This run uses the ASAP7 PDK with modified .lib files. The gates' delay, capacitance and power values were changed, so the results differ from those of the original ASAP7. The other PDK files (.lef, .gds, wire RC) are unchanged.

### src/rtl/alu_issue_ctrl.sv
// Issue controller that decodes one instruction, drives a registered external ALU,
// and returns the captured result through a ready/valid response port.
module alu_issue_ctrl (
  input  logic        clk,
  input  logic        rst_n,
  input  logic        instr_valid,
  output logic        instr_ready,
  input  logic [31:0] instr,
  input  logic [31:0] opa,
  input  logic [31:0] opb,
  output logic [31:0] alu_srca,
  output logic [31:0] alu_srcb,
  output logic [3:0]  alu_af,
  output logic        alu_i,
  input  logic [31:0] alu_res,
  input  logic        alu_zero,
  input  logic        alu_neg,
  input  logic        alu_ovf,
  output logic        res_valid,
  input  logic        res_ready,
  output logic [31:0] res_data,
  output logic [2:0]  res_flags,
  output logic [4:0]  res_rd,
  output logic        res_illegal,
  output logic [15:0] retired_cnt
);

  typedef enum logic [1:0] {IDLE, EXEC, RESP} state_t;

  state_t      state_q;
  logic        ready_q;
  logic        valid_q;
  logic [31:0] srca_q;
  logic [31:0] srcb_q;
  logic [3:0]  af_q;
  logic        i_q;
  logic [31:0] data_q;
  logic [2:0]  flags_q;
  logic [4:0]  rd_q;
  logic        illegal_q;
  logic [15:0] cnt_q;

  logic        itype;
  logic [3:0]  op;
  logic        legal_d;
  logic [3:0]  af_d;
  logic        i_d;
  logic [31:0] srcb_d;
  logic        unused_bits;

  assign itype       = instr[31];
  assign op          = instr[30:27];
  assign unused_bits = ^instr[21:16];

  // R-type ops 0..6 use the upper half of the function space; I-type ops 0..7 the lower.
  always_comb begin
    legal_d = 1'b0;
    af_d    = 4'b0000;
    i_d     = 1'b0;
    srcb_d  = opb;
    if (itype) begin
      legal_d = ~op[3];
      af_d    = {1'b0, op[2:0]};
      i_d     = 1'b1;
      srcb_d  = {{16{instr[15]}}, instr[15:0]};
    end else begin
      legal_d = ~op[3] & (op[2:0] != 3'b111);
      af_d    = {1'b1, op[2:0]};
      i_d     = 1'b0;
      srcb_d  = opb;
    end
  end

  always_ff @(posedge clk or negedge rst_n) begin
    if (!rst_n) begin
      state_q   <= IDLE;
      ready_q   <= 1'b1;
      valid_q   <= 1'b0;
      srca_q    <= '0;
      srcb_q    <= '0;
      af_q      <= '0;
      i_q       <= 1'b0;
      data_q    <= '0;
      flags_q   <= '0;
      rd_q      <= '0;
      illegal_q <= 1'b0;
      cnt_q     <= '0;
    end else begin
      case (state_q)
        IDLE: begin
          if (instr_valid) begin
            rd_q    <= instr[26:22];
            ready_q <= 1'b0;
            if (legal_d) begin
              srca_q  <= opa;
              srcb_q  <= srcb_d;
              af_q    <= af_d;
              i_q     <= i_d;
              state_q <= EXEC;
            end else begin
              // Illegal instructions skip the ALU and leave its operands untouched.
              illegal_q <= 1'b1;
              data_q    <= '0;
              flags_q   <= '0;
              valid_q   <= 1'b1;
              state_q   <= RESP;
            end
          end
        end
        EXEC: begin
          data_q    <= alu_res;
          flags_q   <= {alu_ovf, alu_neg, alu_zero};
          illegal_q <= 1'b0;
          valid_q   <= 1'b1;
          state_q   <= RESP;
        end
        RESP: begin
          if (res_ready) begin
            valid_q <= 1'b0;
            ready_q <= 1'b1;
            state_q <= IDLE;
            if (!illegal_q && (cnt_q != 16'hFFFF)) begin
              cnt_q <= cnt_q + 16'd1;
            end
          end
        end
        default: begin
          valid_q <= 1'b0;
          ready_q <= 1'b1;
          state_q <= IDLE;
        end
      endcase
    end
  end

  assign instr_ready = ready_q;
  assign res_valid   = valid_q;
  assign alu_srca    = srca_q;
  assign alu_srcb    = srcb_q;
  assign alu_af      = af_q;
  assign alu_i       = i_q;
  assign res_data    = data_q;
  assign res_flags   = flags_q;
  assign res_rd      = rd_q;
  assign res_illegal = illegal_q;
  assign retired_cnt = cnt_q;

endmodule

### config.mk
export PLATFORM = asap7
export DESIGN_NAME = alu_issue_ctrl
export DESIGN_NICKNAME = d
export VERILOG_FILES = /design/src/rtl/alu_issue_ctrl.sv
export SDC_FILE = /design/constraint.sdc
export NUM_CORES = 1
export LEC_CHECK = 0
export BUFFER_PORTS_ARGS = -buffer_cell BUFx2_ASAP7_75t_R
export CAP_MARGIN = 25
export CORE_MARGIN = 0.75
export CORE_UTILIZATION = 56
export CORNER = TC
export CTS_BUF_LIST = BUFx4_ASAP7_75t_R
export DETAILED_ROUTE_END_ITERATION = 10
export GPL_TIMING_DRIVEN = 1
export PLACE_DENSITY_LB_ADDON = 0.3
export SLEW_MARGIN = 20
export SYNTH_ARGS = -nofsm -noshare
export SYNTH_HDL_FRONTEND = slang
export SYNTH_SLANG_ARGS = --single-unit
export TC_NLDM_LIB_FILES = /design/modified/asap7sc7p5t_AO_RVT_TT_nldm_211120.lib /design/modified/asap7sc7p5t_INVBUF_RVT_TT_nldm_220122.lib /design/modified/asap7sc7p5t_OA_RVT_TT_nldm_211120.lib /design/modified/asap7sc7p5t_SIMPLE_RVT_TT_nldm_211120.lib /design/modified/asap7sc7p5t_SEQ_RVT_TT_nldm_220123.lib
### constraint.sdc
# times in ps, capacitances in fF
create_clock -name clk -period 680 [get_ports clk]
set_input_delay 136 -clock clk [delete_from_list [all_inputs] [get_ports clk]]
set_output_delay 136 -clock clk [all_outputs]
set_load 2 [all_outputs]
### asap7_excerpts/config.mk
# Excerpt of asap7/config.mk
# A value set with ?= is a default, which the design's own settings replace.
export DONT_USE_CELLS          = *x1p*_ASAP7* *xp*_ASAP7*
export DONT_USE_CELLS          += SDF* ICG*
export PLACE_DENSITY ?= 0.60
export MIN_ROUTING_LAYER       ?= M2
export MIN_CLK_ROUTING_LAYER   ?= M4
export MAX_ROUTING_LAYER       ?= M7
### asap7_excerpts/tech.lef
# Excerpt of asap7/lef/asap7_tech_1x_201209.lef
LAYER M2
  TYPE ROUTING ;
  DIRECTION HORIZONTAL ;
  WIDTH 0.018 ;
  PITCH 0.045 0.036 ;
END M2
LAYER M3
  TYPE ROUTING ;
  DIRECTION VERTICAL ;
  PITCH 0.036 ;
  WIDTH 0.018 ;
END M3
LAYER M4
  TYPE ROUTING ;
  DIRECTION HORIZONTAL ;
  PITCH 0.048 ;
  WIDTH 0.024 ;
END M4
LAYER M5
  TYPE ROUTING ;
  DIRECTION VERTICAL ;
  PITCH 0.048 ;
  WIDTH 0.024 ;
END M5
LAYER M6
  TYPE ROUTING ;
  DIRECTION HORIZONTAL ;
  PITCH 0.064 ;
  WIDTH 0.032 ;
END M6
LAYER M7
  TYPE ROUTING ;
  DIRECTION VERTICAL ;
  PITCH 0.064 ;
  WIDTH 0.032 ;
  TYPE ROUTING ;
  DIRECTION VERTICAL ;
END M7
# Excerpt of asap7/lef/asap7sc7p5t_28_R_1x_220121a.lef
SITE asap7sc7p5t
  CLASS CORE ;
  SIZE 0.054 BY 0.270 ;
END asap7sc7p5t
### asap7_excerpts/setRC.tcl
# Excerpt of asap7/setRC.tcl
# kohm/um and fF/um, for estimates until the routed wires are extracted.
set_layer_rc -layer M2 -resistance 4.62311E-02 -capacitance 1.84542E-01
set_layer_rc -layer M3 -resistance 3.63251E-02 -capacitance 1.53955E-01
set_layer_rc -layer M4 -resistance 2.03083E-02 -capacitance 1.89434E-01
set_layer_rc -layer M5 -resistance 1.93005E-02 -capacitance 1.71593E-01
set_layer_rc -layer M6 -resistance 1.18619E-02 -capacitance 1.76146E-01
set_layer_rc -layer M7 -resistance 1.25311E-02 -capacitance 1.47030E-01
set_wire_rc -signal -resistance 3.23151E-02 -capacitance 1.73323E-01
set_wire_rc -clock -resistance 5.13971E-02 -capacitance 1.44549E-01
### asap7_excerpts/modified/cells.lib
/* modified .lib: these are not the original PDK's values */
/* Excerpt of the modified library that the flow read. It holds, for a selection of cell families,
   the type with the most instances after synthesis of the first run. Some cells of the worst setup
   path after synthesis of the first run are included. Some of that path's arcs have their delay
   table, with only the index points near the path's slews and loads. Where several tables fit an
   arc's edges, the slowest sets its delay; tables that set no delay on this path are left out.
   Further tables are examples, with their first few index points only. All files have the units and
   conditions of the first. Other cells, attributes and tables are omitted. */
/* /design/modified/asap7sc7p5t_AO_RVT_TT_nldm_211120.lib (modified) */
library (asap7sc7p5t_AO_RVT_TT_nldm_211120) {
  delay_model : table_lookup;
  capacitive_load_unit (1,ff);
  leakage_power_unit : "1pW";
  time_unit : "1ps";
  voltage_unit : "1V";
  nom_voltage : 0.7;
  lu_table_template (delay_template_7x7_x1) {
    variable_1 : input_net_transition;
    variable_2 : total_output_net_capacitance;
  }
  cell (AO32x1_ASAP7_75t_R) {
    area : 0.11664;
    leakage_power () {
      value : 186.748;
    }
    pin (Y) {
      direction : output;
      function : "(A1 * A2 * A3) + (B1 * B2)";
    }
    pin (A1) {
      direction : input;
      capacitance : 0.447135;
      rise_capacitance : 0.443675;
      fall_capacitance : 0.447135;
    }
    pin (A2) {
      direction : input;
      capacitance : 0.371016;
      rise_capacitance : 0.371016;
      fall_capacitance : 0.367732;
    }
    pin (A3) {
      direction : input;
      capacitance : 0.414141;
      rise_capacitance : 0.414141;
      fall_capacitance : 0.410335;
    }
    pin (B1) {
      direction : input;
      capacitance : 0.394315;
      rise_capacitance : 0.394315;
      fall_capacitance : 0.394303;
    }
    pin (B2) {
      direction : input;
      capacitance : 0.357008;
      rise_capacitance : 0.357008;
      fall_capacitance : 0.351972;
    }
  }
  cell (AOI21x1_ASAP7_75t_R) {
    area : 0.11664;
    pin (Y) {
      direction : output;
      function : "(!A1 * !B) + (!A2 * !B)";
      timing () {
        related_pin : "B";
        timing_sense : negative_unate;
        timing_type : combinational;
        when : "(A1 * !A2)";
        cell_rise (delay_template_7x7_x1) {
          index_1 ("20, 40");
          index_2 ("0.72, 1.44");
          values ( \
            "15.1782, 18.2816", \
            "19.5534, 23.7581" \
          );
        }
      }
    }
    pin (A1) {
      direction : input;
      capacitance : 0.990143;
      rise_capacitance : 0.977959;
      fall_capacitance : 0.990143;
    }
    pin (A2) {
      direction : input;
      capacitance : 0.857327;
      rise_capacitance : 0.857327;
      fall_capacitance : 0.856594;
    }
    pin (B) {
      direction : input;
      capacitance : 1.00959;
      rise_capacitance : 1.00959;
      fall_capacitance : 1.00784;
    }
  }
}
/* /design/modified/asap7sc7p5t_INVBUF_RVT_TT_nldm_220122.lib (modified) */
library (asap7sc7p5t_INVBUF_RVT_TT_nldm_211120) {
  lu_table_template (delay_template_7x7_x1) {
    variable_1 : input_net_transition;
    variable_2 : total_output_net_capacitance;
  }
  power_lut_template (power_template_7x7_x1) {
    variable_1 : input_transition_time;
    variable_2 : total_output_net_capacitance;
  }
  cell (BUFx2_ASAP7_75t_R) {
    area : 0.0729;
    leakage_power () {
      value : 175.99;
    }
    pin (Y) {
      direction : output;
      function : "A";
      internal_power () {
        related_pin : "A";
        rise_power (power_template_7x7_x1) {
          index_1 ("5, 10");
          index_2 ("1.44, 2.88, 5.76");
          values ( \
            "0.179007, 0.187567, 0.195297", \
            "0.175252, 0.183102, 0.191856" \
          );
        }
      }
    }
    pin (A) {
      direction : input;
      capacitance : 0.683877;
      rise_capacitance : 0.683877;
      fall_capacitance : 0.683814;
    }
  }
  cell (BUFx3_ASAP7_75t_R) {
    area : 0.08748;
    pin (Y) {
      direction : output;
      function : "A";
      timing () {
        related_pin : "A";
        timing_sense : positive_unate;
        timing_type : combinational;
        cell_fall (delay_template_7x7_x1) {
          index_1 ("10, 20, 40");
          index_2 ("2.88, 5.76");
          values ( \
            "21.1834, 25.0533", \
            "24.9635, 28.812", \
            "31.4743, 35.4504" \
          );
        }
      }
    }
    pin (A) {
      direction : input;
      capacitance : 0.805875;
      rise_capacitance : 0.805875;
      fall_capacitance : 0.805844;
    }
  }
  cell (INVx1_ASAP7_75t_R) {
    area : 0.04374;
    leakage_power () {
      value : 81.8541;
    }
    pin (Y) {
      direction : output;
      function : "!A";
      internal_power () {
        related_pin : "A";
        rise_power (power_template_7x7_x1) {
          index_1 ("5, 10, 20");
          index_2 ("0.72, 1.44");
          values ( \
            "0.113066, 0.116024", \
            "0.1081, 0.110891", \
            "0.106359, 0.108124" \
          );
        }
      }
    }
    pin (A) {
      direction : input;
      capacitance : 0.564134;
      rise_capacitance : 0.564134;
      fall_capacitance : 0.563879;
    }
  }
  cell (INVx4_ASAP7_75t_R) {
    area : 0.08748;
    pin (Y) {
      direction : output;
      function : "!A";
      timing () {
        related_pin : "A";
        timing_sense : negative_unate;
        timing_type : combinational;
        cell_fall (delay_template_7x7_x1) {
          index_1 ("10, 20");
          index_2 ("2.88, 5.76");
          values ( \
            "7.24583, 9.72872", \
            "9.49367, 12.7999" \
          );
        }
      }
    }
    pin (A) {
      direction : input;
      capacitance : 2.12617;
      rise_capacitance : 2.12585;
      fall_capacitance : 2.12617;
    }
  }
}
/* /design/modified/asap7sc7p5t_OA_RVT_TT_nldm_211120.lib (modified) */
library (asap7sc7p5t_OA_RVT_TT_nldm_211120) {
  lu_table_template (delay_template_7x7_x1) {
    variable_1 : input_net_transition;
    variable_2 : total_output_net_capacitance;
  }
  cell (OA211x2_ASAP7_75t_R) {
    area : 0.11664;
    leakage_power () {
      value : 141.017;
    }
    pin (Y) {
      direction : output;
      function : "(A1 * B * C) + (A2 * B * C)";
      timing () {
        related_pin : "B";
        timing_sense : positive_unate;
        timing_type : combinational;
        when : "(A1 * A2 * C)";
        cell_fall (delay_template_7x7_x1) {
          index_1 ("5, 10, 20, 40");
          index_2 ("1.44, 2.88");
          values ( \
            "56.8458, 63.3405", \
            "59.6733, 66.2225", \
            "65.02, 71.5376", \
            "77.319, 83.7504" \
          );
        }
      }
    }
    pin (A1) {
      direction : input;
      capacitance : 0.571068;
      rise_capacitance : 0.565254;
      fall_capacitance : 0.571068;
    }
    pin (A2) {
      direction : input;
      capacitance : 0.604782;
      rise_capacitance : 0.604482;
      fall_capacitance : 0.604782;
    }
    pin (B) {
      direction : input;
      capacitance : 0.46076;
      rise_capacitance : 0.46076;
      fall_capacitance : 0.453432;
    }
    pin (C) {
      direction : input;
      capacitance : 0.473211;
      rise_capacitance : 0.473211;
      fall_capacitance : 0.463152;
    }
  }
}
/* /design/modified/asap7sc7p5t_SIMPLE_RVT_TT_nldm_211120.lib (modified) */
library (asap7sc7p5t_SIMPLE_RVT_TT_nldm_211120) {
  lu_table_template (delay_template_7x7_x1) {
    variable_1 : input_net_transition;
    variable_2 : total_output_net_capacitance;
  }
  cell (AND2x2_ASAP7_75t_R) {
    area : 0.08748;
    leakage_power () {
      value : 202.211;
    }
    pin (Y) {
      direction : output;
      function : "(A * B)";
    }
    pin (A) {
      direction : input;
      capacitance : 0.560658;
      rise_capacitance : 0.560658;
      fall_capacitance : 0.545319;
    }
    pin (B) {
      direction : input;
      capacitance : 0.610534;
      rise_capacitance : 0.610189;
      fall_capacitance : 0.610534;
    }
  }
  cell (AND3x4_ASAP7_75t_R) {
    area : 0.20412;
    pin (Y) {
      direction : output;
      function : "(A * B * C)";
      timing () {
        related_pin : "A";
        timing_sense : positive_unate;
        timing_type : combinational;
        cell_fall (delay_template_7x7_x1) {
          index_1 ("40, 80, 160");
          index_2 ("2.88, 5.76");
          values ( \
            "57.7076, 63.1911", \
            "74.7661, 80.7442", \
            "98.8469, 105.697" \
          );
        }
      }
    }
    pin (A) {
      direction : input;
      capacitance : 1.1541;
      rise_capacitance : 1.15245;
      fall_capacitance : 1.1541;
    }
    pin (B) {
      direction : input;
      capacitance : 1.1053;
      rise_capacitance : 1.1053;
      fall_capacitance : 1.06299;
    }
    pin (C) {
      direction : input;
      capacitance : 1.14236;
      rise_capacitance : 1.14236;
      fall_capacitance : 1.09882;
    }
  }
  cell (NAND2x1_ASAP7_75t_R) {
    area : 0.08748;
    leakage_power () {
      value : 147.802;
    }
    pin (Y) {
      direction : output;
      function : "(!A) + (!B)";
      timing () {
        related_pin : "A";
        timing_sense : negative_unate;
        timing_type : combinational;
        cell_rise (delay_template_7x7_x1) {
          index_1 ("5, 10");
          index_2 ("0.72, 1.44, 2.88");
          values ( \
            "17.4335, 22.4134, 32.1263", \
            "20.3154, 25.4587, 35.1392" \
          );
        }
      }
    }
    pin (A) {
      direction : input;
      capacitance : 1.23773;
      rise_capacitance : 1.23773;
      fall_capacitance : 1.19246;
    }
    pin (B) {
      direction : input;
      capacitance : 1.23791;
      rise_capacitance : 1.23605;
      fall_capacitance : 1.23791;
    }
  }
  cell (NOR2x1_ASAP7_75t_R) {
    area : 0.08748;
    leakage_power () {
      value : 148.534;
    }
    pin (Y) {
      direction : output;
      function : "(!A * !B)";
      timing () {
        related_pin : "A";
        timing_sense : negative_unate;
        timing_type : combinational;
        cell_rise (delay_template_7x7_x1) {
          index_1 ("5, 10");
          index_2 ("0.72, 1.44");
          values ( \
            "15.9534, 20.7761", \
            "18.538, 23.3987" \
          );
        }
      }
    }
    pin (A) {
      direction : input;
      capacitance : 1.3218;
      rise_capacitance : 1.27214;
      fall_capacitance : 1.3218;
    }
    pin (B) {
      direction : input;
      capacitance : 1.34268;
      rise_capacitance : 1.34268;
      fall_capacitance : 1.33942;
    }
  }
  cell (OR2x6_ASAP7_75t_R) {
    area : 0.17496;
    pin (Y) {
      direction : output;
      function : "(A) + (B)";
      timing () {
        related_pin : "A";
        timing_sense : positive_unate;
        timing_type : combinational;
        cell_rise (delay_template_7x7_x1) {
          index_1 ("20, 40");
          index_2 ("5.76, 11.52");
          values ( \
            "28.6717, 33.4414", \
            "35.2996, 40.0664" \
          );
        }
      }
    }
    pin (A) {
      direction : input;
      capacitance : 1.28112;
      rise_capacitance : 1.28112;
      fall_capacitance : 1.28034;
    }
    pin (B) {
      direction : input;
      capacitance : 1.26368;
      rise_capacitance : 1.2358;
      fall_capacitance : 1.26368;
    }
  }
  cell (OR3x2_ASAP7_75t_R) {
    area : 0.10206;
    leakage_power () {
      value : 157.634;
    }
    pin (Y) {
      direction : output;
      function : "(A) + (B) + (C)";
    }
    pin (A) {
      direction : input;
      capacitance : 0.74524;
      rise_capacitance : 0.74524;
      fall_capacitance : 0.744303;
    }
    pin (B) {
      direction : input;
      capacitance : 0.694401;
      rise_capacitance : 0.680074;
      fall_capacitance : 0.694401;
    }
    pin (C) {
      direction : input;
      capacitance : 0.731392;
      rise_capacitance : 0.716808;
      fall_capacitance : 0.731392;
    }
  }
  cell (TIEHIx1_ASAP7_75t_R) {
    area : 0.04374;
    leakage_power () {
      value : 1.04343;
    }
    pin (H) {
      direction : output;
      function : "1";
    }
  }
  cell (XNOR2x1_ASAP7_75t_R) {
    area : 0.17496;
    leakage_power () {
      value : 415.903;
    }
    pin (Y) {
      direction : output;
      function : "(A * B) + (!A * !B)";
      timing () {
        related_pin : "A";
        timing_sense : positive_unate;
        timing_type : combinational;
        when : "B";
        cell_rise (delay_template_7x7_x1) {
          index_1 ("5, 10");
          index_2 ("0.72, 1.44, 2.88");
          values ( \
            "22.4912, 25.0266, 29.0724", \
            "24.1662, 26.5901, 30.7289" \
          );
        }
      }
    }
    pin (A) {
      direction : input;
      capacitance : 1.3828;
      rise_capacitance : 1.35259;
      fall_capacitance : 1.3828;
    }
    pin (B) {
      direction : input;
      capacitance : 1.37988;
      rise_capacitance : 1.36995;
      fall_capacitance : 1.37988;
    }
  }
}
/* /design/modified/asap7sc7p5t_SEQ_RVT_TT_nldm_220123.lib (modified) */
library (asap7sc7p5t_SEQ_RVT_TT_nldm_220123) {
  lu_table_template (delay_template_7x7) {
    variable_1 : input_net_transition;
    variable_2 : total_output_net_capacitance;
  }
  power_lut_template (passive_power_template_7x1) {
    variable_1 : input_transition_time;
  }
  cell (DFFASRHQNx1_ASAP7_75t_R) {
    area : 0.37908;
    leakage_power () {
      value : 242.386;
    }
    pin (QN) {
      direction : output;
      function : "IQN";
      timing () {
        related_pin : "CLK";
        timing_sense : non_unate;
        timing_type : rising_edge;
        cell_fall (delay_template_7x7) {
          index_1 ("5, 10");
          index_2 ("2.88, 5.76, 11.52");
          values ( \
            "89.3974, 107.258, 136.006", \
            "91.6974, 109.558, 138.312" \
          );
        }
      }
    }
    pin (CLK) {
      direction : input;
      capacitance : 0.611027;
      rise_capacitance : 0.611027;
      fall_capacitance : 0.608647;
      internal_power () {
        when : "(!D * !RESETN * !SETN * !QN)";
        rise_power (passive_power_template_7x1) {
          index_1 ("5, 10");
          values ( \
            "0.232302, 0.229774" \
          );
        }
      }
    }
    pin (D) {
      direction : input;
      capacitance : 0.741416;
      rise_capacitance : 0.741416;
      fall_capacitance : 0.737557;
    }
    pin (RESETN) {
      direction : input;
      capacitance : 0.976523;
      rise_capacitance : 0.976523;
      fall_capacitance : 0.973268;
    }
    pin (SETN) {
      direction : input;
      capacitance : 1.42487;
      rise_capacitance : 1.42196;
      fall_capacitance : 1.42487;
    }
    ff (IQN,IQNN) {
      clear : "!SETN";
      clocked_on : "CLK";
      next_state : "!D";
      preset : "!RESETN";
    }
  }
}
The following results are with the modified .lib, not the original.
# Yosys cells after proc, flatten, opt, wreduce, memory -nomap -nowiden

Index checks and enable logic that the tools add are counted.

Logic and storage cells: 56
Flip-flop bits (word level): 130
Input bits: 135
Bits in writable memories: 0
Output and inout port bits: 128
Bits in latches: 0
ROM bits: 0
Memories kept: 0

Magnitude comparators: 0
Equality and inequality tests: 7
$mul: 0
Div/mod/pow operators: 0
Shift-type cells: 0
Bitwise logic cells: 3
Reduce and logical (&&, ||, !) cells: 11
Add/sub/neg operators: 1
Multiplexer cells: 22

Operators by type and width:

| operator                                                              | number |
|---|---|
| 32-bit two-way mux                                                    | 3 |
| 32-bit one-hot mux with 2 select lines                                | 1 |
| 16-bit by 1-bit adder with 16-bit output, second input constant       | 1 |
| 16-bit != test, second input constant                                 | 1 |
| 3-bit AND reduction                                                   | 5 |
| 1-bit two-way mux                                                     | 7 |
| 2-bit two-way mux                                                     | 3 |
| 3-bit two-way mux                                                     | 2 |
| 2-bit != test, second input constant                                  | 3 |
| 1-bit one-hot mux with 3 select lines                                 | 2 |
| 2-bit one-hot mux with 3 select lines                                 | 1 |
| 3-bit one-hot mux with 2 select lines                                 | 1 |
| 4-bit two-way mux                                                     | 1 |
| 2-bit AND reduction                                                   | 2 |
| 3-bit != test, second input constant                                  | 1 |
| 2-bit by 1-bit equality test with 1-bit output, second input constant | 1 |
| 2-bit equality test, second input constant                            | 1 |
| 2-bit logical NOT                                                     | 1 |
| 1-bit NOT                                                             | 2 |
| 1-bit one-hot mux with 2 select lines                                 | 1 |
| 2-bit nonzero test                                                    | 1 |
| 1-bit bitwise AND                                                     | 1 |
| 1-bit logical AND                                                     | 1 |
| 1-bit logical NOT                                                     | 1 |

# Depth between registers and ports, before layout

Gate-level depths: netlist of the first run.

Depth after elaboration: 6
Gate-level depth with buffers: 8
Mapped depth without buffers: 6

# Worst setup path after synthesis of the first run

OpenSTA, ideal clock, no wires.

Path kind: register to register
Start: register state_q[0]
End: register srcb_q[27] (netlist: alu_srcb[27])
Buffers on the path: 1
Data required time: 643.9 ps
Clock period less this slack: 386.0 ps
Stages on the path, launching flop included: 8
Path slack: 294.0 ps
Data arrival time: 349.9 ps
Cells stage by stage: DFFASRHQNx1 AND3x4 INVx2 OR2x6 INVx4 BUFx3 OA211x2 AOI21x1

Word-level cells in the longest chain between the ends: 2

RTL lines:

| what                          | line | source |
|---|---|---|
| start, declared               | 30   | `state_t state_q;` |
| start signal, assigned        | 76   | `state_q <= IDLE;` |
| start signal, assigned        | 99   | `state_q <= EXEC;` |
| start signal, assigned        | 106  | `state_q <= RESP;` |
| 2-bit logical NOT             | 89   | `case (state_q)` |
| 3-bit AND reduction (no line) | -    |  |
| end signal, assigned          | 96   | `srcb_q <= srcb_d;` |
| end, declared                 | 34   | `logic [31:0] srcb_q;` |

Every way passes these cells.
A chain may end at the register's enable or synchronous reset.

# Final worst setup path of the first run

Start: register state_q[0]
End: register srcb_q[21] (netlist: alu_srcb[21])

Same word-level chain as after synthesis.

# The excerpt's cells in the synthesized netlist of the first run

Cells by type:

| cell type                     | number | area of all instances (um^2) |
|---|---|---|
| INVx1                         | 162    | 7.086 |
| DFFASRHQNx1                   | 130    | 49.280 |
| BUFx2                         | 61     | 4.447 |
| AND2x2                        | 42     | 3.674 |
| AO32x1                        | 35     | 4.082 |
| AOI21x1                       | 35     | 4.082 |
| OA211x2                       | 32     | 3.732 |
| NAND2x1                       | 19     | 1.662 |
| XNOR2x1                       | 8      | 1.400 |
| BUFx3                         | 4      | 0.350 |
| NOR2x1                        | 4      | 0.350 |
| OR3x2                         | 3      | 0.306 |
| OR2x6                         | 2      | 0.350 |
| AND3x4                        | 1      | 0.204 |
| INVx4                         | 1      | 0.087 |
| TIEHIx1                       | 1      | 0.044 |
| types not in the excerpt (24) | 81     | 8.661 |
| total                         | 621    | 89.798 |

# Cell delays on the worst setup path before layout of the first run

OpenSTA, ideal clock, no wires.

Path kind: register to register
Clock arrival at the launching flip-flop: 0.0 ps

Arcs:

| cell type   | arc       | transitions  | input transition (ps) | output load (fF) | cell delay (ps) |
|---|---|---|---|---|---|
| DFFASRHQNx1 | CLK -> QN | rise -> fall | 0.0                   | 6.77             | 110.0 |
| AND3x4      | A -> Y    | fall -> fall | 83.3                  | 4.14             | 78.4 |
| INVx2       | A -> Y    | fall -> rise | 25.9                  | 3.82             | 18.1 |
| OR2x6       | A -> Y    | rise -> rise | 22.0                  | 6.23             | 29.7 |
| INVx4       | A -> Y    | rise -> fall | 16.2                  | 4.59             | 10.4 |
| BUFx3       | A -> Y    | fall -> fall | 11.4                  | 5.62             | 25.4 |
| OA211x2     | B -> Y    | fall -> fall | 17.7                  | 1.01             | 61.8 |
| AOI21x1     | B -> Y    | fall -> rise | 23.4                  | 0.74             | 16.0 |

Data arrival time: 349.9 ps
Data required time: 643.9 ps
Path slack: 294.0 ps

The following results are with the modified .lib, not the original.
==> qor.log, run 1 <==
[synth] fraction of the mapped netlist area in simple logic gates 0.104
[power_and_ir_drop] portion of total power attributed to the clock network 0.197
[power_and_ir_drop] switch share 0.409
[timing] final setup skew 5.51 ps
[global_route] GRT Resource Usage Total 0.112
[clocking] CTS Buffer Depth 2
[global_route] global-route wire length before repair 2.82 mm
[clocking] cell chosen for the clock root BUFx4
[drt] detail-routed net length per standard cell 1.70 µm
[clocking] sinks on the clock net 130
[timing] Finish-stage setup viols 0
[synth] xor and xnor area share after synthesis 0.0192
[drt] total routed wirelength 1.81 mm
[layout] most frequent standard cell in the layout excluding fill and tap cells BUFx2
[synth] YS warnings 1
[layout] commonest cells after routing, fill and taps aside BUFx2 (255), INVx1 (164), DFFASRHQNx1 (130), TIEHIx1 (130), AND2x2 (42)
[floorplanning] site row count 46
[drt] ANT nets after route 0
[power_and_ir_drop] static leakage 0.0920 µW
[timing] crit path time final 535 ps
[timing] Least-Margin Pin Slew 238 ps
[synth] Mean Syn Cell Area 0.145 µm²
[run] max-cap check violation count 0
[synth] leading post-synthesis cells by cell area DFFASRHQNx1 (55%), INVx1 (7.9%), BUFx2 (5.0%)
[drt] overall via count from detail_route 6578
[drt] number of design rule violations left after detail routing 0
[clocking] number of setup buffers added after CTS 0
[critical_path] crit path kind reg -> reg
[clocking] post-cts hold buffer count 0
[timing] unrepaired setup endpoints after global routing no
[critical_path] data arrival time of the critical path 588 ps
[timing] total negative setup slack 0 ps
[timing] setup ws final 145 ps
[place] Port-buffer cells 256
[floorplanning] Ports 263
[clocking] clock transition at the registers of the reported paths 25 ps
[place] placed inst area 112 µm²
[floorplanning] core footprint 157 µm²
[place] post-place setup slack 124 ps
[synth] area share of the largest cell type after synthesis 0.549
[floorplanning] height of the chip 14.2 µm
[synth] Gate Count Post-Synth 621
[power_and_ir_drop] sum of internal, switching and leakage power 742 µW
[clocking] clock tree from TritonCTS done
[floorplanning] starting density of the core 0.572
[clocking] post-cts resize count 0
[floorplanning] horizontal die dimension 14.2 µm
[synth] area of the mapped netlist 89.8 µm²
[critical_path] largest driver fanout on the critical path 70
[timing] pins over their slew limit 0
[synth] prevailing post-synth register cell DFFASRHQNx1
[timing] highest achievable clock rate 1870 MHz
[power_and_ir_drop] share of total power in sequential cells 0.404
[power_and_ir_drop] share of total power in combinational logic 0.400
[synth] Synth area leader DFFASRHQNx1
[global_route] pin count of the biggest net entering global routing 71
[synth] total of flip-flops plus latches after synthesis 130
[global_route] vias in the first global route 6232
[clocking] worst skew pair latency 80 ps
[status] outcome finished, final reports clean
[layout] number of fillers in the final layout 824
[synth] Adder-Cell Fraction of Synth Area 0
[hold_path] path class of the lowest-slack min-delay path in -> async
[synth] share of synthesized flip-flops with an asynchronous set or reset 1.00
[power_and_ir_drop] Pwr Density 6470 mW/mm²
[floorplanning] area of the die 201 µm²
[power_and_ir_drop] highest ir drop seen on vdd 0.00174 V
[power_and_ir_drop] power spent charging and discharging nets 304 µW
[synth] largest family of logic cells by synthesized area compound AO/OA/AOI/OAI gates
[place] Final GP Congestion 0.591
[power_and_ir_drop] Int Pwr 438 µW
[layout] relative area change from synthesis to final layout 27.7%
[synth] part of the Yosys area used for sequential elements 0.549
[critical_path] startpoint type of the worst setup path flip-flop
[drt] ratio of routed vias to standard cells 6.18
[drt] number of detailed-routing iterations run before antenna repair 3
[clocking] number of buffers added by the clock tree synthesis step 17
[layout] Post-Layout Inst Area 115 µm²
[critical_path] CP endpoint kind flip-flop
[critical_path] data required time at the worst endpoint 734 ps
[drt] initial detailed-routing violation count 258
[layout] Layout Nets 1096
[clocking] H-tree depth 4
[timing] number of hold-slack violations in the final timing report 0
[timing] portion of the clock cycle consumed by the worst path in the final layout 0.786
[synth] distinct cell type count of the synthesized netlist 40
[layout] share of post-route cells with drive strength above 1 0.406
[place] total half-perimeter wirelength after legalization and detailed placement 1.35 mm
[synth] area fraction in compound gates after synthesis 0.189
[timing] Relative slew margins 0.256
[layout] antenna diode instance count 0
[global_route] total congestion overflow 0
path summary, 6_finish.rpt:
check	start	endpoint	slack [ps]	cells past startpoint
max in group asynchronous	rst_n	alu_srca[14]	458	2
worst min-delay path	rst_n	retired_cnt[12]	63	1
min in group clk	alu_srcb[3]	alu_srcb[3]	72	1
worst max register to register	state_q[0]	alu_srcb[21]	145	6
worst min register to register	alu_srcb[3]	alu_srcb[3]	72	1
worst max-delay path	state_q[0]	alu_srcb[21]	145	6
through the flow:
step            util  std cells  hold WS, ps
6_report       0.730       1064         62.6
5_1_grt        0.730       1064         64.7
4_1_cts        0.730       1064         69.3
3_5_place_dp   0.714       1034         73.8
3_3_place_gp   0.714       1034         73.2
2_1_floorplan      -        750         70.7
cells in the mapped netlist (8+ instances only):
library cell    n
INVx1         162
AO32x1         35
AND2x2         42
XNOR2x1         8
BUFx2          61
DFFASRHQNx1   130
AO21x1         33
AO21x2          9
AOI21x1        35
OA211x2        32
NAND2x1        19
critical path, stage by stage, from the launching register on:
cell         delay, ps
DFFASRHQNx1        123
AND3x4              82
INVx2               21
OR2x6               58
INVx4               71
OA211x2            113
AOI21x1             18
cell type report:
cell class                 instances  area [µm²]  area share
sequential                       130        49.3       0.430
multi-input combinational        257        28.0       0.244
timing repair buffer             259        19.0       0.166
inverter                         166        7.36      0.0642
tie                              130        5.69      0.0496
tap                               92        2.68      0.0234
clock buffer                      17        1.74      0.0151
clock inverter                    13       0.846     0.00738
per-layer routing:
layer	vias up	GRT usage	wire length [µm]
M1	2470	-	-
M2	3420	0.234	563
M3	519	0.212	831
M4	161	0.0587	278
M5	6	0.0537	134
M6	2	0	0
M7	-	0	3
sequential cells by signal, indices dropped and copies added (netlist names):
register and cells:
alu_srca 32, alu_srcb 32, res_data 32, retired_cnt 16, res_rd 5, alu_af 4
res_flags 3, state_q 2, alu_i 1, instr_ready 1, res_illegal 1, res_valid 1
power by group through the flow:
stage          registers (µW)  clock network [µW]  logic, µW
2_1_floorplan             300                   0        199
5_1_grt                   304                 154        312
6_report                  299                 146        296
3_3_place_gp              304                   0        295
3_5_place_dp              305                   0        298
4_1_cts                   300                 147        298
cell families (layout without fill, tap and decap cells):
family          after synthesis  count (layout)
buf+inv                     233             455
compound gates              153             153
flops                       130             130
simple gates                 94              94
xor+xnor                     10              10
other cells                   1             130
Power figures use the tool's default switching activity.
==> run 2: changes to the inputs <==
- ABC_AREA: unset -> 1
- CORE_UTILIZATION: 56 -> 53
- clock period: 680 -> 535 ps (I/O delays scaled with it)
The following results are with the modified .lib, not the original.
==> run 2 against run 1 <==
  * First-iteration DRC count is 42% lower
  * Sequential power is 56% higher
  * Utilization is 3.8 points lower
  * Final area is 11% higher
  * Synthesized cell count is 17% higher
  * Critical endpoint is now alu_srca[7]
  * Final cell count is 15% higher
  * Sequential share of layout area is 4.3 points lower
  * Maximum frequency is 23% higher
  * Critical path depth is 1 higher
==> qor.log, run 2 <==
[timing] final setup skew 6.53 ps [+1.02 ps]
[critical_path] data arrival time of the critical path 489 ps [-99 ps]
[drt] detail-routed net length per standard cell 1.58 µm [-7.3%]
[power_and_ir_drop] share of total power in combinational logic 0.492 [+0.092]
[hold_path] path class of the lowest-slack min-delay path in -> async
[synth] Synth area leader DFFASRHQNx1
[clocking] clock transition at the registers of the reported paths 29 ps [+4 ps]
[critical_path] Crit-path slowest cell DFFASRHQNx1
[timing] Finish-stage setup viols 0 [unchanged]
[drt] number of design rule violations left after detail routing 0 [unchanged]
[power_and_ir_drop] Int Pwr 727 µW [+66%]
[critical_path] cells along the critical path INVx2, OR3x1, INVx2, AND3x1, BUFx10, NOR2x1, AOI21x1
[power_and_ir_drop] Pwr Density 10500 mW/mm² [+62%]
[global_route] total congestion overflow 0 [unchanged]
[clocking] cell chosen for the clock root BUFx4
[power_and_ir_drop] portion of total power attributed to the clock network 0.159 [-0.038]
[layout] Layout Nets 1245 [+14%]
[clocking] number of setup buffers added after CTS 0 [unchanged]
[global_route] GRT Resource Usage Total 0.107 [-0.00493]
[clocking] sinks on the clock net 130 [unchanged]
[clocking] clock tree from TritonCTS done
[synth] share of synthesized flip-flops with an asynchronous set or reset 1.00 [unchanged]
[timing] total negative setup slack 0 ps [unchanged]
[status] outcome finished, final reports clean
[layout] Post-Layout Inst Area 127 µm² [+11%]
[critical_path] cell with the most instances on the worst path INVx2
[drt] number of detailed-routing iterations run before antenna repair 3 [unchanged]
[power_and_ir_drop] static leakage 0.105 µW [+14%]
[clocking] CTS Buffer Depth 2 [unchanged]
[timing] pins over their slew limit 0 [unchanged]
[clocking] number of buffers added by the clock tree synthesis step 17 [unchanged]
[timing] crit path time final 434 ps [-100 ps]
[clocking] worst skew pair latency 83 ps [+3 ps]
[critical_path] largest stage delay on the critical path 109 ps [-15 ps]
[clocking] post-cts hold buffer count 0 [unchanged]
[place] total half-perimeter wirelength after legalization and detailed placement 1.49 mm [+10%]
[timing] Relative slew margins 0.176 [-0.0803]
[synth] total of flip-flops plus latches after synthesis 130 [unchanged]
[synth] prevailing post-synth register cell DFFASRHQNx1
[drt] overall via count from detail_route 7169 [+9.0%]
[synth] area share of the largest cell type after synthesis 0.501 [-0.0475]
[layout] commonest cells after routing, fill and taps aside BUFx2 (255), INVx1 (218), DFFASRHQNx1 (130), TIEHIx1 (130), AOI21x1 (122)
[critical_path] launching instance or port of the critical path state_q[1]
[synth] Mean Syn Cell Area 0.135 µm² [-6.8%]
[power_and_ir_drop] share of total power in sequential cells 0.349 [-0.055]
[synth] area of the mapped netlist 98.3 µm² [+9.5%]
[place] Placed Instances 1191 [+15%]
[timing] unrepaired setup endpoints after global routing no
[drt] total routed wirelength 1.93 mm [+6.6%]
[layout] share of post-route cells with drive strength above 1 0.336 [-0.0707]
[floorplanning] site row count 50 [+8.7%]
[layout] relative area change from synthesis to final layout 29.5%
[timing] number of hold-slack violations in the final timing report 0 [unchanged]
[floorplanning] core footprint 184 µm² [+17%]
[place] placed inst area 123 µm² [+10%]
[synth] top-count cell post-synth INVx1
[critical_path] crit path kind reg -> reg
[layout] number of fillers in the final layout 1029 [+25%]
[synth] part of the Yosys area used for sequential elements 0.501 [-0.0475]
[place] Port-buffer cells 256 [unchanged]
[run] max-cap check violation count 0 [unchanged]
[power_and_ir_drop] switch share 0.454 [+0.0452]
[layout] non-filler instance count after layout 1223 [+15%]
[synth] most used standard cells in the synthesized netlist INVx1 (218), DFFASRHQNx1 (130), AOI21x1 (122), AO21x1 (44), INVx2 (37)
[floorplanning] height of the chip 15.1 µm [+6.7%]
[critical_path] worst flop-to-flop path startpoint state_q[1]
[floorplanning] area of the die 229 µm² [+14%]
[drt] initial detailed-routing violation count 150 [-42%]
[layout] antenna diode instance count 0 [unchanged]
[synth] distinct cell type count of the synthesized netlist 24 [-40%]
[drt] ratio of routed vias to standard cells 5.86 [-5.2%]
[floorplanning] horizontal die dimension 15.1 µm [+6.7%]
[critical_path] CP endpoint kind flip-flop
[place] Final GP Congestion 0.566 [-4.4%]
[floorplanning] Ports 263 [unchanged]
[floorplanning] starting density of the core 0.535 [-0.0371]
[drt] ANT nets after route 0 [unchanged]
[global_route] global-route wire length before repair 3.19 mm [+13%]
[critical_path] startpoint type of the worst setup path flip-flop
[timing] portion of the clock cycle consumed by the worst path in the final layout 0.812 [+0.0255]
[layout] most frequent standard cell in the layout excluding fill and tap cells BUFx2
[power_and_ir_drop] power spent charging and discharging nets 605 µW [+99%]
[synth] leading post-synthesis cells by cell area DFFASRHQNx1 (50%), AOI21x1 (14%), INVx1 (9.7%)
[synth] YS warnings 1 [unchanged]
[global_route] vias in the first global route 7087 [+14%]
[critical_path] largest driver fanout on the critical path 69 [-1.4%]
[timing] Least-Margin Pin Slew 264 ps [+25.7 ps]
[critical_path] data required time at the worst endpoint 590 ps [-144 ps]
[clocking] post-cts resize count 0 [unchanged]
[synth] Gate Count Post-Synth 729 [+17%]
[clocking] H-tree depth 4 [unchanged]
[global_route] pin count of the biggest net entering global routing 70 [-1.4%]
[power_and_ir_drop] highest ir drop seen on vdd 0.00273 V [+57%]
[timing] highest achievable clock rate 2300 MHz [+23%]
## run 2: changes by cell type in the layout (fill, tap and decap cells not counted), sizes merged, moves of 9 or more
cell,previous run,this run
AND2,44,18
AO32,35,0
AOI21,35,122
AOI22,2,36
INV,179,266
NAND2,19,5
NOR2,7,33
OA211,32,0
OR3,7,17
XNOR2,10,1
XOR2,0,9
## run 2: logic make-up (layout without fill, tap and decap cells)
| logic type | count (synthesis) | count (layout) | synth area share |
|---|---|---|---|
| buffers and inverters | 287 | 552 | 0.152 |
| xor gates and xnor gates | 10 | 10 | 0.0163 |
| other | 1 | 130 | 0.000445 |
| DFF | 130 | 130 | 0.501 |
| and+or+nand+nor | 85 | 85 | 0.0764 |
| AOI/OAI and AO/OA | 216 | 216 | 0.253 |
## run 2: cell type report
cell class | count | area [µm²] | area share
flip-flops and latches | 130 | 49.3 | 0.387
clock inverters | 15 | 2.22 | 0.0174
inverters | 255 | 11.7 | 0.0919
clock buffers | 17 | 1.74 | 0.0136
well taps | 100 | 2.92 | 0.0229
multi-input cells | 311 | 34.0 | 0.267
repair buffers | 265 | 19.7 | 0.155
tie cells | 130 | 5.69 | 0.0447
## run 2: path summary, 6_finish.rpt
| check | end | slack (ps) | cells after the start |
|---|---|---|---|
| max | alu_srca[7] | 101 | 7 |
| max reg2reg | alu_srca[7] | 101 | 7 |
| max in group asynchronous | alu_srca[6] | 356 | 2 |
| min in group clk | alu_srca[1] | 31 | 3 |
| min reg2reg | res_data[20] | 79 | 3 |
| min | res_data[6] | 16 | 1 |
## run 2: power groups by stage
stage / sequential, µW / clock [µW] / combinational (µW)
6_report: 465 / 212 / 655
5_1_grt: 473 / 224 / 694
4_1_cts: 465 / 216 / 662
3_5_place_dp: 473 / 0 / 659
3_3_place_gp: 471 / 0 / 653
2_1_floorplan: 466 / 0 / 455
## run 2: metrics by stage
| stage | total power [µW] | setup slack [ps] | hold slack, ps | util |
|---|---|---|---|---|
| 5_1_grt | 1390 | 91.5 | 19.2 | 0.693 |
| 6_report | 1330 | 101 | 16.0 | 0.693 |
| 2_1_floorplan | 921 | 185 | 71.5 | - |
| 4_1_cts | 1340 | 112 | 27.0 | 0.693 |
| 3_3_place_gp | 1120 | 108 | 80.8 | 0.671 |
| 3_5_place_dp | 1130 | 105 | 81.4 | 0.671 |
## run 2: worst max-delay path, delay by kind of cell, from the launching register on
kind,cells,cell delay [ps]
AND/OR/NAND/NOR,3,151
buffers and inverters,3,78
flip-flops,1,109
AO/OA/AOI/OAI,1,23
## run 2: metal layers
metal / vias up / wire length, µm / part of all wire / GRT usage
M7: - / 0 / 0 / 0
M6: 0 / 0 / 0 / 0
M5: 2 / 117 / 0.061 / 0.0439
M4: 151 / 248 / 0.13 / 0.0428
M3: 477 / 913 / 0.47 / 0.207
M2: 3716 / 649 / 0.34 / 0.237
M1: 2823 / - / - / -
==> run 3: changes to the inputs <==
- CORE_UTILIZATION: 53 -> 48
- clock period: 535 -> 370 ps (I/O delays scaled with it)
The following results are with the modified .lib, not the original.
==> run 3 against run 2 <==
  * Sequential share of layout area decreased by 2.2 points
  * Die area up 9.4%
  * Non-clock buffer count is 90 higher
  * Register-to-register slack lost 87 ps
  * Worst setup slack got worse by 87 ps
  * First-iteration DRC count down 15%
==> qor.log, run 3 (synthesis gave the netlist of run 2 again) <==
[status] outcome finished, final reports clean
[power_and_ir_drop] static leakage 0.117 µW [+11%]
[floorplanning] core footprint 200 µm² [+9.0%]
[clocking] worst skew pair latency 83 ps [about the same]
[layout] most frequent standard cell in the layout excluding fill and tap cells BUFx2
[critical_path] data required time at the worst endpoint 426 ps [-164 ps]
[timing] portion of the clock cycle consumed by the worst path in the final layout 0.963 [+0.152]
[floorplanning] Ports 263 [unchanged]
[timing] final setup skew 7.37 ps [+0.842 ps]
[drt] overall via count from detail_route 7734 [+7.9%]
[critical_path] largest driver fanout on the critical path 15 [-78%]
[floorplanning] horizontal die dimension 15.8 µm [+4.6%]
[power_and_ir_drop] sum of internal, switching and leakage power 1970 µW [+48%]
[critical_path] setup slack of the worst register-to-register path 14 ps [-87 ps]
[floorplanning] starting density of the core 0.491 [-0.0440]
[layout] commonest cells after routing, fill and taps aside BUFx2 (324), INVx1 (219), DFFASRHQNx1 (130), TIEHIx1 (130), AOI21x1 (122)
[power_and_ir_drop] Int Pwr 1080 µW [+49%]
[hold_path] Cells on Worst Hold Path 3
[clocking] H-tree depth 4 [unchanged]
[layout] non-filler instance count after layout 1317 [+7.7%]
[timing] setup ws final 13.6 ps [-87.1 ps]
[drt] number of design rule violations left after detail routing 0 [unchanged]
[power_and_ir_drop] Pwr Density 14600 mW/mm² [+40%]
[critical_path] R2R depth 8 [+1]
[timing] Least-Margin Pin Slew 163 ps [-100 ps]
[drt] detail-routed net length per standard cell 1.64 µm [+3.7%]
[clocking] number of buffers added by the clock tree synthesis step 17 [unchanged]
[timing] pins over their slew limit 0 [unchanged]
[global_route] pin count of the biggest net entering global routing 60 [-14%]
[critical_path] buffering stage count on the worst path with inverters included 4 [+1]
[power_and_ir_drop] portion of total power attributed to the clock network 0.155 [-0.004]
[layout] relative area change from synthesis to final layout 37.1%
[drt] number of detailed-routing iterations run before antenna repair 4 [+1]
[critical_path] Stages on worst setup path 8 [+1]
[global_route] GRT Resource Usage Total 0.107 [about the same]
[clocking] clock transition at the registers of the reported paths 28 ps [-2 ps]
[power_and_ir_drop] switch share 0.453 [-0.00174]
[timing] highest achievable clock rate 2810 MHz [+22%]
[power_and_ir_drop] highest ir drop seen on vdd 0.00393 V [+44%]
[run] max-cap check violation count 0 [unchanged]
[timing] number of hold-slack violations in the final timing report 0 [unchanged]
[drt] initial detailed-routing violation count 127 [-15%]
[hold_path] Hold Path End alu_af[1]
[critical_path] crit path kind reg -> reg
[drt] ANT nets after route 0 [unchanged]
[critical_path] family of cells with the greatest summed delay on the critical path simple AND/OR/NAND/NOR gates
[power_and_ir_drop] share of total power in sequential cells 0.340 [-0.009]
[place] Placed Instances 1216 [+2.1%]
[drt] ratio of routed vias to standard cells 5.87 [+0.18%]
[layout] antenna diode instance count 0 [unchanged]
[power_and_ir_drop] power spent charging and discharging nets 893 µW [+48%]
[hold_path] hold path startpoint instr[28]
[place] post-place setup slack 7.27 ps [-98.0 ps]
[critical_path] data arrival time of the critical path 413 ps [-76 ps]
[clocking] cell chosen for the clock root BUFx4
[place] Port-buffer cells 256 [unchanged]
[global_route] total congestion overflow 0 [unchanged]
[layout] Layout Nets 1335 [+7.2%]
[place] Final GP Congestion 0.554 [-2.0%]
[clocking] CTS Buffer Depth 2 [unchanged]
[layout] Util after Layout 0.674 [-0.0192]
[critical_path] startpoint type of the worst setup path flip-flop
[critical_path] largest stage delay on the critical path 88 ps [-20 ps]
[floorplanning] height of the chip 15.8 µm [+4.6%]
[critical_path] endpoint of the lowest-slack register-to-register path alu_srca[18]
[floorplanning] site row count 52 [+4.0%]
[place] total half-perimeter wirelength after legalization and detailed placement 1.60 mm [+7.6%]
[global_route] global-route wire length before repair 3.44 mm [+8.0%]
[timing] Relative slew margins 0.490 [+0.314]
[drt] total routed wirelength 2.15 mm [+12%]
[clocking] sinks on the clock net 130 [unchanged]
[critical_path] Crit-path slowest cell DFFASRHQNx1
[timing] Finish-stage setup viols 0 [unchanged]
[layout] share of post-route cells with drive strength above 1 0.385 [+0.0493]
[global_route] vias in the first global route 7523 [+6.2%]
[critical_path] CP endpoint kind flip-flop
[clocking] number of setup buffers added after CTS 0 [unchanged]
[critical_path] worst flop-to-flop path startpoint state_q[1]
[timing] hold slack final 12.5 ps [-3.53 ps]
[clocking] clock tree from TritonCTS done
[hold_path] path class of the lowest-slack min-delay path in -> reg
[timing] crit path time final 356 ps [-77.9 ps]
[power_and_ir_drop] share of total power in combinational logic 0.505 [+0.013]
[floorplanning] area of the die 250 µm² [+9.4%]
[critical_path] cells along the critical path INVx2, OR3x1, INVx2, AND3x2, BUFx6f, BUFx6f, NOR2x1, AOI21x1
run 3: changes by cell type in the layout (fill, tap and decap cells not counted), sizes merged:
cell | before | now
BUF | 282 | 372
run 3: per-layer routing:
layer	GRT usage	wire length, µm	vias to the layer above
M1	-	-	3003
M6	0	0	0
M2	0.235	698	4010
M5	0.0455	154	0
M7	0	0	-
M4	0.0425	299	152
M3	0.208	1000	569
run 3: how the worst max path moves through the flow:
stage / startpoint / endpoint / slack (ps)
detailed placement: state_q[1] / alu_af[1] / 7
global route: state_q[0] / alu_srca[23] / -1
CTS: state_q[1] / alu_af[1] / 3
floorplan: state_q[1] / alu_srca[10] / 20
global placement: state_q[1] / alu_af[1] / 9
finish: state_q[1] / alu_srca[18] / 14
run 3: layout make-up:
cell class,instances,area (µm²)
inverters,255,11.7
multi-input cells,311,34.0
repair buffers,355,27.1
clock inverters,15,2.22
tie cells,130,5.69
flip-flops and latches,130,49.3
clock buffers,17,1.74
fillers,1060,65.3
well taps,104,3.03
run 3: stage by stage:
step                      TNS [ps]  cell area [µm²]
final                            0              135
after global routing         -1.81              135
after CTS                        0              134
after detailed placement         0              126
after global placement           0              126
after floorplan                  0              104
run 3: power by group through the flow:
stage	sequential, µW	combinational [µW]	clock, µW
final	671	996	306
after global routing	681	1050	324
after CTS	670	1000	311
after detailed placement	681	986	0
after global placement	679	974	0
after floorplan	673	658	0
run 3: worst register-to-register path, stage delays in order (launching register included):
cell,delay [ps]
DFFASRHQNx1,88
INVx2,14
OR3x1,41
INVx2,12
AND3x2,56
BUFx6f,33
BUFx6f,39
NOR2x1,30
AOI21x1,18
run 3: timing repair:
action / in CTS / in global routing
endpoints found under the setup margin: 2 / 5
resized for setup: 1 / 2
hold buffers: 63 / 6
pin swaps: 0 / 0
endpoints found under the hold margin: 101 / 11
